$ cat src/rtl/ps2_pkg.sv
// ps2_pkg: shared definitions for the PS/2 note decoder.
//   - scan-code constants (prefixes, octave keys, the 13 note keys)
//   - prefix-tracking FSM state encoding
//   - helpers: lowest held key, MIDI-style note code
package ps2_pkg;

    localparam int NUM_NOTES = 13;

    localparam logic [7:0] BREAK_CODE = 8'hF0;
    localparam logic [7:0] EXT_CODE   = 8'hE0;
    localparam logic [7:0] OCT_DN     = 8'h1A;  // Z
    localparam logic [7:0] OCT_UP     = 8'h22;  // X

    // Note keys, named by the chromatic index they produce.
    localparam logic [7:0] KEY_N0  = 8'h1C;  // A  C
    localparam logic [7:0] KEY_N1  = 8'h1D;  // W  C#
    localparam logic [7:0] KEY_N2  = 8'h1B;  // S  D
    localparam logic [7:0] KEY_N3  = 8'h24;  // E  D#
    localparam logic [7:0] KEY_N4  = 8'h23;  // D  E
    localparam logic [7:0] KEY_N5  = 8'h2B;  // F  F
    localparam logic [7:0] KEY_N6  = 8'h2C;  // T  F#
    localparam logic [7:0] KEY_N7  = 8'h34;  // G  G
    localparam logic [7:0] KEY_N8  = 8'h35;  // Y  G#
    localparam logic [7:0] KEY_N9  = 8'h33;  // H  A
    localparam logic [7:0] KEY_N10 = 8'h3C;  // U  A#
    localparam logic [7:0] KEY_N11 = 8'h3B;  // J  B
    localparam logic [7:0] KEY_N12 = 8'h42;  // K  C'

    typedef enum logic [1:0] {
        ST_IDLE    = 2'd0,
        ST_BRK     = 2'd1,
        ST_EXT     = 2'd2,
        ST_EXT_BRK = 2'd3
    } state_e;

    // Index of the lowest set bit; 0 when the vector is empty.
    function automatic logic [3:0] lowest_set(input logic [NUM_NOTES-1:0] v);
        logic [3:0] r;
        r = '0;
        for (int i = NUM_NOTES - 1; i >= 0; i--)
            if (v[i]) r = 4'(i);
        return r;
    endfunction

    // 12*(octave+1) + idx; max 108, so 7 bits always suffice.
    function automatic logic [6:0] midi_code(input logic [2:0] oct, input logic [3:0] idx);
        logic [7:0] t;
        t = (8'(oct) + 8'd1) * 8'd12 + 8'(idx);
        return t[6:0];
    endfunction

endpackage

$ cat src/rtl/ps2_scan_to_note.sv
// ps2_scan_to_note: purely combinational scan-code classifier.
//   code_i      : scan-code byte
//   is_note_o   : byte is one of the 13 note keys
//   idx_o       : chromatic index of that key (0 when not a note)
//   is_oct_up_o : byte is the octave-up key
//   is_oct_dn_o : byte is the octave-down key
module ps2_scan_to_note
    import ps2_pkg::*;
(
    input  logic [7:0] code_i,
    output logic       is_note_o,
    output logic [3:0] idx_o,
    output logic       is_oct_up_o,
    output logic       is_oct_dn_o
);

    always_comb begin
        is_note_o = 1'b1;
        idx_o     = 4'd0;
        case (code_i)
            KEY_N0:  idx_o = 4'd0;
            KEY_N1:  idx_o = 4'd1;
            KEY_N2:  idx_o = 4'd2;
            KEY_N3:  idx_o = 4'd3;
            KEY_N4:  idx_o = 4'd4;
            KEY_N5:  idx_o = 4'd5;
            KEY_N6:  idx_o = 4'd6;
            KEY_N7:  idx_o = 4'd7;
            KEY_N8:  idx_o = 4'd8;
            KEY_N9:  idx_o = 4'd9;
            KEY_N10: idx_o = 4'd10;
            KEY_N11: idx_o = 4'd11;
            KEY_N12: idx_o = 4'd12;
            default: is_note_o = 1'b0;
        endcase
    end

    assign is_oct_up_o = (code_i == OCT_UP);
    assign is_oct_dn_o = (code_i == OCT_DN);

endmodule

$ cat src/rtl/ps2_note_decoder.sv
// ps2_note_decoder: turns a PS/2 scan-code byte stream into piano note events.
//   clk, reset        : clock, synchronous active-high reset
//   scan_code_ready   : one-cycle strobe qualifying scan_code
//   scan_code         : received byte
//   note_evt          : one-cycle press/release pulse
//   note_on, note_idx : direction and index of that event
//   keys_held         : bitmap of held note keys
//   octave            : current octave (saturating 0..OCT_MAX)
//   active_valid      : a note is sounding
//   active_note       : 12*(octave+1) + active index (last-pressed wins)
// All outputs are registered, one cycle after the strobe.
module ps2_note_decoder
    import ps2_pkg::*;
#(
    parameter int OCT_DEFAULT = 4,
    parameter int OCT_MAX     = 7
) (
    input  logic                 clk,
    input  logic                 reset,
    input  logic                 scan_code_ready,
    input  logic [7:0]           scan_code,
    output logic                 note_evt,
    output logic                 note_on,
    output logic [3:0]           note_idx,
    output logic [NUM_NOTES-1:0] keys_held,
    output logic [2:0]           octave,
    output logic                 active_valid,
    output logic [6:0]           active_note
);

    state_e               state_q, state_d;
    logic [NUM_NOTES-1:0] keys_q, keys_d;
    logic                 evt_q, evt_d;
    logic                 on_q, on_d;
    logic [3:0]           idx_q, idx_d;
    logic [2:0]           oct_q, oct_d;
    logic                 act_vld_q, act_vld_d;
    logic [3:0]           act_idx_q, act_idx_d;
    logic [6:0]           act_note_q, act_note_d;

    logic       is_note, is_oct_up, is_oct_dn;
    logic [3:0] map_idx;

    ps2_scan_to_note u_map (
        .code_i      (scan_code),
        .is_note_o   (is_note),
        .idx_o       (map_idx),
        .is_oct_up_o (is_oct_up),
        .is_oct_dn_o (is_oct_dn)
    );

    always_comb begin
        state_d   = state_q;
        keys_d    = keys_q;
        evt_d     = 1'b0;
        on_d      = on_q;
        idx_d     = idx_q;
        oct_d     = oct_q;
        act_vld_d = act_vld_q;
        act_idx_d = act_idx_q;

        if (scan_code_ready) begin
            case (state_q)
                ST_IDLE: begin
                    if (scan_code == BREAK_CODE) begin
                        state_d = ST_BRK;
                    end else if (scan_code == EXT_CODE) begin
                        state_d = ST_EXT;
                    end else if (is_note) begin
                        // Typematic repeats of a held key are swallowed.
                        if (!keys_q[map_idx]) begin
                            keys_d[map_idx] = 1'b1;
                            evt_d     = 1'b1;
                            on_d      = 1'b1;
                            idx_d     = map_idx;
                            act_vld_d = 1'b1;
                            act_idx_d = map_idx;
                        end
                    end else if (is_oct_up) begin
                        if (oct_q < 3'(OCT_MAX)) oct_d = oct_q + 3'd1;
                    end else if (is_oct_dn) begin
                        if (oct_q != 3'd0) oct_d = oct_q - 3'd1;
                    end
                end
                ST_BRK: begin
                    // Repeated F0 keeps the break prefix armed.
                    if (scan_code != BREAK_CODE) begin
                        state_d = ST_IDLE;
                        if (is_note && keys_q[map_idx]) begin
                            keys_d[map_idx] = 1'b0;
                            evt_d = 1'b1;
                            on_d  = 1'b0;
                            idx_d = map_idx;
                            // Only releasing the sounding note moves the active index.
                            if (act_vld_q && act_idx_q == map_idx) begin
                                if (keys_d != '0) act_idx_d = lowest_set(keys_d);
                                else              act_vld_d = 1'b0;
                            end
                        end
                    end
                end
                ST_EXT:     state_d = (scan_code == BREAK_CODE) ? ST_EXT_BRK : ST_IDLE;
                ST_EXT_BRK: state_d = ST_IDLE;
                default:    state_d = ST_IDLE;
            endcase
        end

        act_note_d = midi_code(oct_d, act_idx_d);
    end

    always_ff @(posedge clk) begin
        if (reset) begin
            state_q    <= ST_IDLE;
            keys_q     <= '0;
            evt_q      <= 1'b0;
            on_q       <= 1'b0;
            idx_q      <= 4'd0;
            oct_q      <= 3'(OCT_DEFAULT);
            act_vld_q  <= 1'b0;
            act_idx_q  <= 4'd0;
            act_note_q <= midi_code(3'(OCT_DEFAULT), 4'd0);
        end else begin
            state_q    <= state_d;
            keys_q     <= keys_d;
            evt_q      <= evt_d;
            on_q       <= on_d;
            idx_q      <= idx_d;
            oct_q      <= oct_d;
            act_vld_q  <= act_vld_d;
            act_idx_q  <= act_idx_d;
            act_note_q <= act_note_d;
        end
    end

    assign note_evt     = evt_q;
    assign note_on      = on_q;
    assign note_idx     = idx_q;
    assign keys_held    = keys_q;
    assign octave       = oct_q;
    assign active_valid = act_vld_q;
    assign active_note  = act_note_q;

endmodule

$ cat config.mk
export PLATFORM = asap7
export DESIGN_NAME = ps2_note_decoder
export DESIGN_NICKNAME = d
export VERILOG_FILES = /design/src/rtl/ps2_pkg.sv /design/src/rtl/ps2_scan_to_note.sv /design/src/rtl/ps2_note_decoder.sv
export SDC_FILE = /design/constraint.sdc
export NUM_CORES = 1
export LEC_CHECK = 0
export BUFFER_PORTS_ARGS = -buffer_cell BUFx2_ASAP7_75t_R
export CORE_ASPECT_RATIO = 2
export CORE_UTILIZATION = 45
export CORNER = BC
export CTS_CLUSTER_SIZE = 24
export DETAILED_ROUTE_END_ITERATION = 8
export PLACE_DENSITY = 0.79
export REMOVE_ABC_BUFFERS = 1
export SLEW_MARGIN = 20
export SYNTH_ARGS = -nofsm -noshare
export SYNTH_HDL_FRONTEND = slang
export SYNTH_HIERARCHICAL = 1
export SYNTH_MINIMUM_KEEP_SIZE = 0
export SYNTH_SLANG_ARGS = --single-unit
$ cat constraint.sdc
# times in ps, capacitances in fF
create_clock -name clk -period 390 [get_ports clk]
set_input_delay 39 -clock clk [delete_from_list [all_inputs] [get_ports clk]]
set_output_delay 39 -clock clk [all_outputs]
set_load 2 [all_outputs]
; Word-level counts from Yosys, hierarchy flattened
; Cells that the tools add are included.
[word_totals]
out_inout_bits = 30
ff_bits = 36
word_cells = 140
[op_classes]
bitwise_logic = 4
n_addsub = 4
n_reduce_logical = 12
n_eq_ne = 31
n_lt_le_gt_ge = 3
muxes = 76
n_mul = 1
[ops]
columns = op, n
row1 = 4-bit 2-to-1 mux, 28
row2 = 8-bit by 6-bit == test with 1-bit output (second input constant), 10
row3 = 13-bit 2-to-1 mux, 6
row4 = 4-bit case mux with 12 select lines, 1
row5 = 8-bit by 5-bit == test with 1-bit output (second input constant), 4
row6 = 3-bit 2-to-1 mux, 9
row7 = 13-bit case mux with 2 select lines, 1
row8 = 1-bit 2-to-1 mux, 19
row9 = 8-bit == test (second input constant), 2
row10 = 2-bit inequality test (second input constant), 8
row11 = 4-bit case mux with 2 select lines, 2
row12 = 13-bit bitwise AND, 1
row13 = 13-bit NOT, 1
row14 = 13-bit OR, 1
row15 = 13-bit nonzero test, 1
row16 = 13-bit OR reduction, 1
row17 = 10-bit AND reduction, 1
row18 = 8-bit by 7-bit == test with 1-bit output (second input constant), 1
row19 = 2-bit 2-to-1 mux, 4
row20 = 8-bit inequality test (second input constant), 1
row21 = 2-bit case mux with 4 select lines, 1
row22 = 8-bit AND reduction, 1
row23 = 7-bit by 4-bit adder with 7-bit output, 1
row24 = 1-bit case mux with 2 select lines, 3
row25 = 20 further kinds, 23

; Depth between registers and ports, before layout
; Gate-level depths: netlist of the first run.
[logic_depth]
ltp_word = 28
ltp_mapped = 19
mapped_depth_nobuf = 18

; Cells and area by module
; Netlist of the first run, hierarchy kept.
[modules_own_cells]
columns = mod, instances, area_each_um2, cells_per_inst
row1 = ps2_note_decoder, 1, 40.999, 356
row2 = ps2_scan_to_note, 1, 3.776, 40

; Least setup slack after synthesis of the first run
; Ideal clock, no wire load.
[synth_timing]
path_type = input port to flip-flop
startpoint = input port scan_code[4]
endpoint = register act_note_q[4], in the netlist active_note[4]
arrival_ps = 406.9
path_stages = 19
n_path_buf = 3
slack_ps = -31.7
path_cell_list = BUFx2 AND3x1 AND3x1 AO221x1 BUFx3 BUFx2 AND2x2 AO21x1 AO32x1 AND4x1 AOI211x1 AOI22x1 AO22x2 NAND2x1 FAx1 INVx1 XNOR2x2 XNOR2x2 NAND2x1
[synth_via]
elab_chain_cells = 28
elab_cells_between_ends = 67
[synth_rtl]
columns = item, line_no
row1 = "start, declared", ps2_note_decoder.sv:21  ; input logic [7:0] scan_code,
row2 = 8-bit by 7-bit == test with 1-bit output (tied with other cells), ps2_scan_to_note.sv:20  ; case (code_i)
row3 = 4-bit case mux with 12 select lines *, ps2_scan_to_note.sv:20
row4 = named net map_idx[0], ps2_note_decoder.sv:42  ; logic [3:0] map_idx;
row5 = 4-bit by 5-bit < comparator with 1-bit output (not written as such) or 4-bit by 1-bit >= comparator with 1-bit output (tied branches), ps2_note_decoder.sv:90  ; keys_d[map_idx] = 1'b0;
row6 = 1-bit logical AND (not written as such), ps2_note_decoder.sv:90
row7 = 1-bit 2-to-1 mux (not written as such), ps2_note_decoder.sv:90
row8 = 1-bit demux with 4-bit select, ps2_note_decoder.sv:90
row9 = 13-bit NOT (no source line), -
row10 = 13-bit bitwise AND (no source line), -
row11 = 4-bit 2-to-1 mux (13 in a row), ps2_pkg.sv:41  ; if (v[i]) r = 4'(i);
row12 = 4-bit 2-to-1 mux, ps2_note_decoder.sv:96  ; if (keys_d != '0) act_idx_d = lowest_set(keys_d);
row13 = 4-bit 2-to-1 mux, ps2_note_decoder.sv:95  ; if (act_vld_q && act_idx_q == map_idx) begin
row14 = 4-bit 2-to-1 mux, ps2_note_decoder.sv:89  ; if (is_note && keys_q[map_idx]) begin
row15 = 4-bit 2-to-1 mux, ps2_note_decoder.sv:87  ; if (scan_code != BREAK_CODE) begin
row16 = 4-bit case mux with 2 select lines *, ps2_note_decoder.sv:63  ; case (state_q)
row17 = 4-bit 2-to-1 mux *, ps2_note_decoder.sv:62  ; if (scan_code_ready) begin
row18 = 7-bit by 4-bit adder with 7-bit output *, ps2_pkg.sv:48  ; t = (8'(oct) + 8'd1) * 8'd12 + 8'(idx);
row19 = "end signal, assigned", ps2_note_decoder.sv:121  ; act_note_q <= midi_code(3'(OCT_DEFAULT), 4'd0);
row20 = "end signal, assigned", ps2_note_decoder.sv:131  ; act_note_q <= act_note_d;
row21 = "end, declared", ps2_note_decoder.sv:39  ; logic [6:0] act_note_q, act_note_d;
; Mark *: on every way through the listed nets, which the timed path passes. The rest lies on a longest branch. The select of a mux whose other input is x is not followed.
; A chain may end at the register's enable or synchronous reset.

; Worst setup path after layout of the first run
[layout_timing]
startpoint = input port scan_code[1]
endpoint = register act_note_q[4], in the netlist active_note[4]
; Same word-level chain as after synthesis.

==> results of run 1 <==
[worst max-delay path by stage]
stage | end | slack, ps | cells past startpoint | startpoint
final | active_note[4] | 6 | 20 | scan_code[1]
after detailed placement | active_note[4] | -46 | 19 | scan_code[2]
after global placement | active_note[4] | -40 | 19 | scan_code[2]
after global routing | active_note[4] | -3 | 18 | scan_code[7]
after floorplan | active_note[4] | -63 | 17 | scan_code[6]
after CTS | active_note[4] | 2 | 18 | scan_code[2]
[power groups by stage]
stage          logic, mW  registers (mW)  clock network [mW]
6_report          0.0708           0.138               0.104
5_1_grt           0.0730           0.138               0.109
4_1_cts           0.0676           0.138               0.105
3_5_place_dp      0.0672           0.143                   0
3_3_place_gp      0.0665           0.143                   0
2_1_floorplan     0.0415           0.142                   0
[per-layer routing]
metal / vias to the layer above / routed length, um / GRT usage
M4: 70 / 69 / 0.0204
M5: 0 / 75 / 0.0492
M6: 0 / 0 / 0
M7: - / 0 / 0
M3: 215 / 676 / 0.238
M2: 2138 / 302 / 0.148
M1: 1566 / - / -
[final cells by class]
type	count	area, um^2
fillers	546	40.4
multi-input cells	282	30.5
inverters	56	2.52
well taps	102	2.97
clock buffers	8	0.933
flip-flops and latches	34	9.91
repair buffers	107	9.40
[cell families (layout without fill, tap and decap cells)]
kind of cell / after synthesis / count (layout) / synth area share
AND/OR/NAND/NOR: 153 / 153 / 0.317
flip-flops: 34 / 34 / 0.221
AO/OA/AOI/OAI: 120 / 120 / 0.319
buffers and inverters: 80 / 171 / 0.110
adder cells (fa/ha/maj): 1 / 1 / 0.00456
XOR/XNOR: 8 / 8 / 0.0287
[worst reg2reg max path, stage delays in order, from the launching register on]
cell	delay, ps
DFFHQNx1	59
NOR2x1	13
AO21x1	18
AO221x2	28
OA211x2	27
AND3x1	15
AO32x1	26
AO22x2	24
NAND2x2	10
FAx1	25
INVx1	16
XNOR2x2	24
XNOR2x2	25
NAND2x1	7
[repair_timing]
item	CTS	global route
pin swaps	2	14
setup buffers	1	2
gates cloned	1	0
hold buffers	0	0
resized for setup	2	21
setup endpoints to repair	2	2
[sequential cells by signal, summed over array words and instances (netlist names)]
signal / cells
act_idx_q: 4
active_note: 5
active_valid: 1
keys_held: 13
note_evt: 1
note_idx: 4
note_on: 1
octave: 3
state_q: 2
[stage by stage]
step | cell area (um^2) | utilization
after CTS | 55.1 | 0.570
final | 56.2 | 0.582
after global placement | 54.0 | 0.559
after global routing | 56.2 | 0.582
after detailed placement | 54.0 | 0.559
after floorplan | 42.4 | -
[placed cells by master, fill, tap and decap left out, types with 3 or more instances in the layout]
cell,synthesis,routed
AO32x1,13,13
XOR2x2,5,5
OA21x2,12,12
AND2x4,1,3
NAND2x1,29,28
OR4x1,3,3
AOI21x1,14,14
OR2x2,5,4
AO21x1,35,34
AO31x2,4,4
OA211x2,15,15
AO221x2,2,3
XNOR2x2,3,3
AND2x2,35,33
INVx2,4,5
NOR2x1,22,21
NAND2x2,2,3
INVx1,52,51
BUFx6f,6,6
BUFx2,11,36
OAI21x1,6,6
OR3x1,16,16
DFFHQNx1,34,34
AND3x1,18,18
BUFx4,0,5
AOI22x1,5,5
AND5x1,4,3
BUFx3,3,64
AND4x1,12,12
==> run summary, run 1 <==
Synth area leader: DFFHQNx1
final setup fails: 0
Clock power frac: 0.332
Inst Count DP: 577
first-pass GRT wire length: 1.76 mm
Max Slew Vio Count: 0
Power Density: 5550 nW/um^2
CP top delay family: compound AO/OA/AOI/OAI gates
layout cell share with drive strength beyond 1: 0.450
internal power: 0.228 mW
switching power: 0.0842 mW
unrepaired setup endpoints after global routing: yes
Static Leakage: 42.6 nW
total power: 0.312 mW
reg2reg start: keys_held[1]
total gr overflow: 0
top cells by area, synth: DFFHQNx1 22%, AND2x2 6.8%, AO21x1 6.8%
post-synthesis sequential area ratio: 0.221
Max Cap Violations: 0
share of the synthesized area in the top cell type: 0.221
Main synth FF type: DFFHQNx1
initial DRC count: 72
status: finished clean
Min-Delay Path Depth: 3
Worst Hold End: active_note[2]
Vias per Instance: 6.77
Worst setup EP type: register
Fmax achieved: 2600 MHz
I/O Buffers: 40
H-tree Lvls: 2
Layout Skew: 3.89 ps
pin count of the biggest net entering global routing: 20
Buf+Inv Stages, Crit Path: 5
Ys Warns: 33
clock sinks: 34
register bit total from synthesis: 34
top-count cell post-synth: INVx1
Worst Reg-to-Reg Cells: 13
die area: 146 um^2
Worst Path Max Fanout: 6
vias in the first global route: 3,986
Place WS: -46.5 ps
R2R Setup Slk: 57 ps
Distinct cells, synth: 45
Period minus WS final: 384 ps
Least-Margin Pin Slew: 107 ps
Routed WL: 1.12 mm
clock insertion delay at the later pin of the skew report: 43 ps
worst hold path startpoint: scan_code_ready
worst r2r dst: active_note[4]
per-cell routed wire length: 1.91 um
critical-path cell list: BUFx2, INVx2, AND4x1, OA211x2, OR4x2, BUFx6f, NOR2x1, AO21x1, AO221x2, BUFx3, OA21x2, NOR2x2, AO32x1, AO22x2, NAND2x2, FAx1, INVx1, XNOR2x2, XNOR2x2, NAND2x1
CTS tree: built
worst vdd ir: 1.53 mV
core area: 96.7 um^2
Sw Ratio: 0.270
Finished Layout Cells: 589
I/O Pins: 41
CP dominant cell by count: XNOR2x2
ant diodes: 0
final hold slack: 22.9 ps
normalized max-slew margin: 0.665
DP HPWL: 917 um
Hold Fails Final Rpt: 0
clk root buf: BUFx4
DRC: 0
Cell Area, Synth: 44.8 um^2
Die H: 16.1 um
Logic pwr share: 0.227
most instantiated cells after synthesis: 52 x INVx1, 35 x AND2x2, 35 x AO21x1
crit-path max cell delay: 38 ps
clk buf depth: 2
1st-pass router iterations: 4
WP data required: 419 ps
Worst-path clk slew: 16 ps
Final GP Congestion: 0.558
Hold WC Path Type: input port to register
Crit path arrival time: 413 ps
Routed Antenna Nets: 0
TritonCTS buffer count: 5
num rows: 51
Area growth syn-to-layout: 25.6%
gr usage total: 0.0958
final worst slack: 5.63 ps
die width: 9.05 um
Reg power frac: 0.442
CP max-delay cell: OR4x2
fin crit share: 0.986
Nets: 498
Setup CP Type: input port to register
startpoint types: input port
Vias: 3,989
Async SR Flop Fraction: 0
Mean Syn Cell Area: 0.113 um^2
TNS Setup: 0 ps
Mapped Cells: 396
Initial Util: 0.463
(Power assumes the default switching activity.)
==> run 2: changes to the inputs <==
- CELL_PAD_IN_SITES_DETAIL_PLACEMENT: unset -> 0
- CELL_PAD_IN_SITES_GLOBAL_PLACEMENT: unset -> 2
- CORE_UTILIZATION: 45 -> 34
- PLACE_DENSITY: 0.79 -> 0.9
==> run 2 against run 1 <==
Utilization down 14 points. Largest power group unchanged. Final area shrank 0.29%. Sequential power about the same. Clock skew is 1.1 ps lower. Register-to-register slack lost 4 ps. Via count down 1.6%. Clock power decreased by 12%.
==> run summary, run 2 (synthesis gave the netlist of run 1 again) <==
status: finished clean
grt peak-use layer: M3
first-pass GRT wire length: 1.83 mm (+4.0%)
M3 wire length: 758 um (+12%)
Static Leakage: 41.5 nW (-2.5%)
clk buf depth: 2 (unchanged)
Max Cap Violations: 0 (unchanged)
M3 usage: 0.218 (-0.0200)
Final Util: 0.437 (-0.144)
num rows: 59 (+16%)
CTS tree: built
Vias per Instance: 6.50 (-4.0%)
Routed Antenna Nets: 0 (unchanged)
WP data required: 420 ps (about the same)
total gr overflow: 0 (unchanged)
Hold WC Path Type: input port to register
Finished Layout Cells: 604 (+2.5%)
DRC: 0 (unchanged)
Die H: 18.2 um (+13%)
R2R Setup Slk: 53 ps (-4 ps)
Worst Reg-to-Reg Cells: 13 (unchanged)
Area growth syn-to-layout: 25.2%
Nets: 497 (-0.20%)
startpoint types: input port
core area: 128 um^2 (+33%)
fin crit share: 0.986 (about the same)
vias in the first global route: 3,828 (-4.0%)
commonest non-fill, non-tap cell in the layout: BUFx3
layout cell share with drive strength beyond 1: 0.444 (-0.00525)
die area: 184 um^2 (+26%)
Fmax achieved: 2600 MHz (about the same)
Crit path arrival time: 414 ps (about the same)
Least-Margin Pin Slew: 99.5 ps (-7.82 ps)
I/O Pins: 41 (unchanged)
normalized max-slew margin: 0.689 (+0.0244)
internal power: 0.209 mW (-8.2%)
DP HPWL: 996 um (+8.7%)
Sw Ratio: 0.299 (+0.0296)
Setup CP Type: input port to register
per-cell routed wire length: 1.98 um (+3.6%)
most frequent cells in the layout: 61 x BUFx3, 52 x INVx1, 38 x BUFx2
Critical Path Source: scan_code[7]
Initial Util: 0.349 (-0.114)
Place WS: -39.7 ps (+6.78 ps)
Clock power frac: 0.306 (-0.026)
TNS Setup: 0 ps (unchanged)
Logic pwr share: 0.234 (+0.007)
final worst slack: 5.37 ps (-0.253 ps)
switching power: 0.0894 mW (+6.2%)
Routed WL: 1.19 mm (+6.2%)
reg2reg start: keys_held[7]
worst vdd ir: 1.79 mV (+17%)
die width: 10.1 um (+12%)
Vias: 3,926 (-1.6%)
Period minus WS final: 385 ps (+0.253 ps)
worst r2r dst: active_note[4]
Inst Count DP: 592 (+2.6%)
Hold Fails Final Rpt: 0 (unchanged)
initial DRC count: 42 (-42%)
ant diodes: 0 (unchanged)
I/O Buffers: 40 (unchanged)
M4 Track Usage GR: 0.0119 (-0.00848)
Final GP Congestion: 0.567 (+1.5%)
final setup fails: 0 (unchanged)
post-layout instance area: 56.1 um^2 (-0.29%)
Reg power frac: 0.461 (+0.019)
clk root buf: BUFx4
Routed M2 length: 333 um (+10%)
pin count of the biggest net entering global routing: 23 (+15%)
Max Slew Vio Count: 0 (unchanged)
TritonCTS buffer count: 5 (unchanged)
Power Density: 5330 nW/um^2 (-4.0%)
Worst Setup EP: active_note[4]
Worst-path clk slew: 18 ps (+2 ps)
Layout Skew: 2.75 ps (-1.14 ps)
M2 Use GR: 0.119 (-0.0291)
clock sinks: 34 (unchanged)
M4 WL: 44 um (-36%)
H-tree Lvls: 2 (unchanged)
Worst setup EP type: register
Worst Path Max Fanout: 8 (+2)
placed cell areas: 54.3 um^2 (+0.59%)
clock insertion delay at the later pin of the skew report: 43 ps (about the same)
CTS Hold Buffers Added: 0 (unchanged)
1st-pass router iterations: 5 (+1)
max reg flops: 13 (unchanged)
gr usage total: 0.0803 (-0.0155)
==> run 2: how the worst min path moves through the flow <==
stage,startpoint,to,slack [ps],cells after the start
floorplan,reset,active_valid,34,1
global placement,active_valid,active_valid,45,2
detailed placement,active_valid,active_valid,46,2
CTS,scan_code_ready,active_note[2],20,3
global route,scan_code_ready,active_note[2],22,3
finish,scan_code_ready,active_note[2],21,3
==> run 2: worst max-delay path: stages <==
cell and delay [ps]:
BUFx6f 10, NOR2x2 9, AND2x4 17, OA211x2 27, OR4x2 39, BUFx6f 20
AO21x1 16, AO221x2 28, OA211x2 34, BUFx3 16, AO31x2 13, OA211x2 21
OA22x2 23, FAx1 28, INVx1 15, XNOR2x2 24, XNOR2x2 25, NAND2x1 7
==> run 2: metal layers <==
layer | vias to the layer above | share of wire
M7 | - | 0
M6 | 0 | 0
M5 | 0 | 0.047
M4 | 46 | 0.037
M3 | 149 | 0.64
M2 | 2167 | 0.28
M1 | 1564 | -
==> run 2: what timing repair did <==
action | 4_1_cts | 5_1_grt
endpoints found under the setup margin | 0 | 2
gates resized for setup | 0 | 14
setup buffers | 0 | 4
==> run 2: per-stage QoR <==
stage | total power [mW] | hold WS [ps]
after detailed placement | 0.211 | 46.1
final | 0.299 | 20.8
after CTS | 0.298 | 20.3
after global routing | 0.306 | 22.2
after floorplan | 0.184 | 33.7
after global placement | 0.211 | 45.3
==> run 2: final cells by class <==
| cell class | count | area (um^2) |
|---|---|---|
| Inverter | 56 | 2.51 |
| Clock inverter | 2 | 0.146 |
| Timing Repair Buffer | 106 | 9.13 |
| Tap cell | 118 | 3.44 |
| Clock buffer | 6 | 0.627 |
| Multi-Input combinational cell | 282 | 30.3 |
| Sequential cell | 34 | 9.91 |
| Fill cell | 734 | 72.1 |
==> run 2: power groups by stage <==
stage | combinational [mW] | clock (mW) | sequential, mW
5_1_grt | 0.0728 | 0.0958 | 0.138
2_1_floorplan | 0.0415 | 0 | 0.142
6_report | 0.0699 | 0.0913 | 0.138
4_1_cts | 0.0682 | 0.0919 | 0.138
3_5_place_dp | 0.0680 | 0 | 0.143
3_3_place_gp | 0.0678 | 0 | 0.143
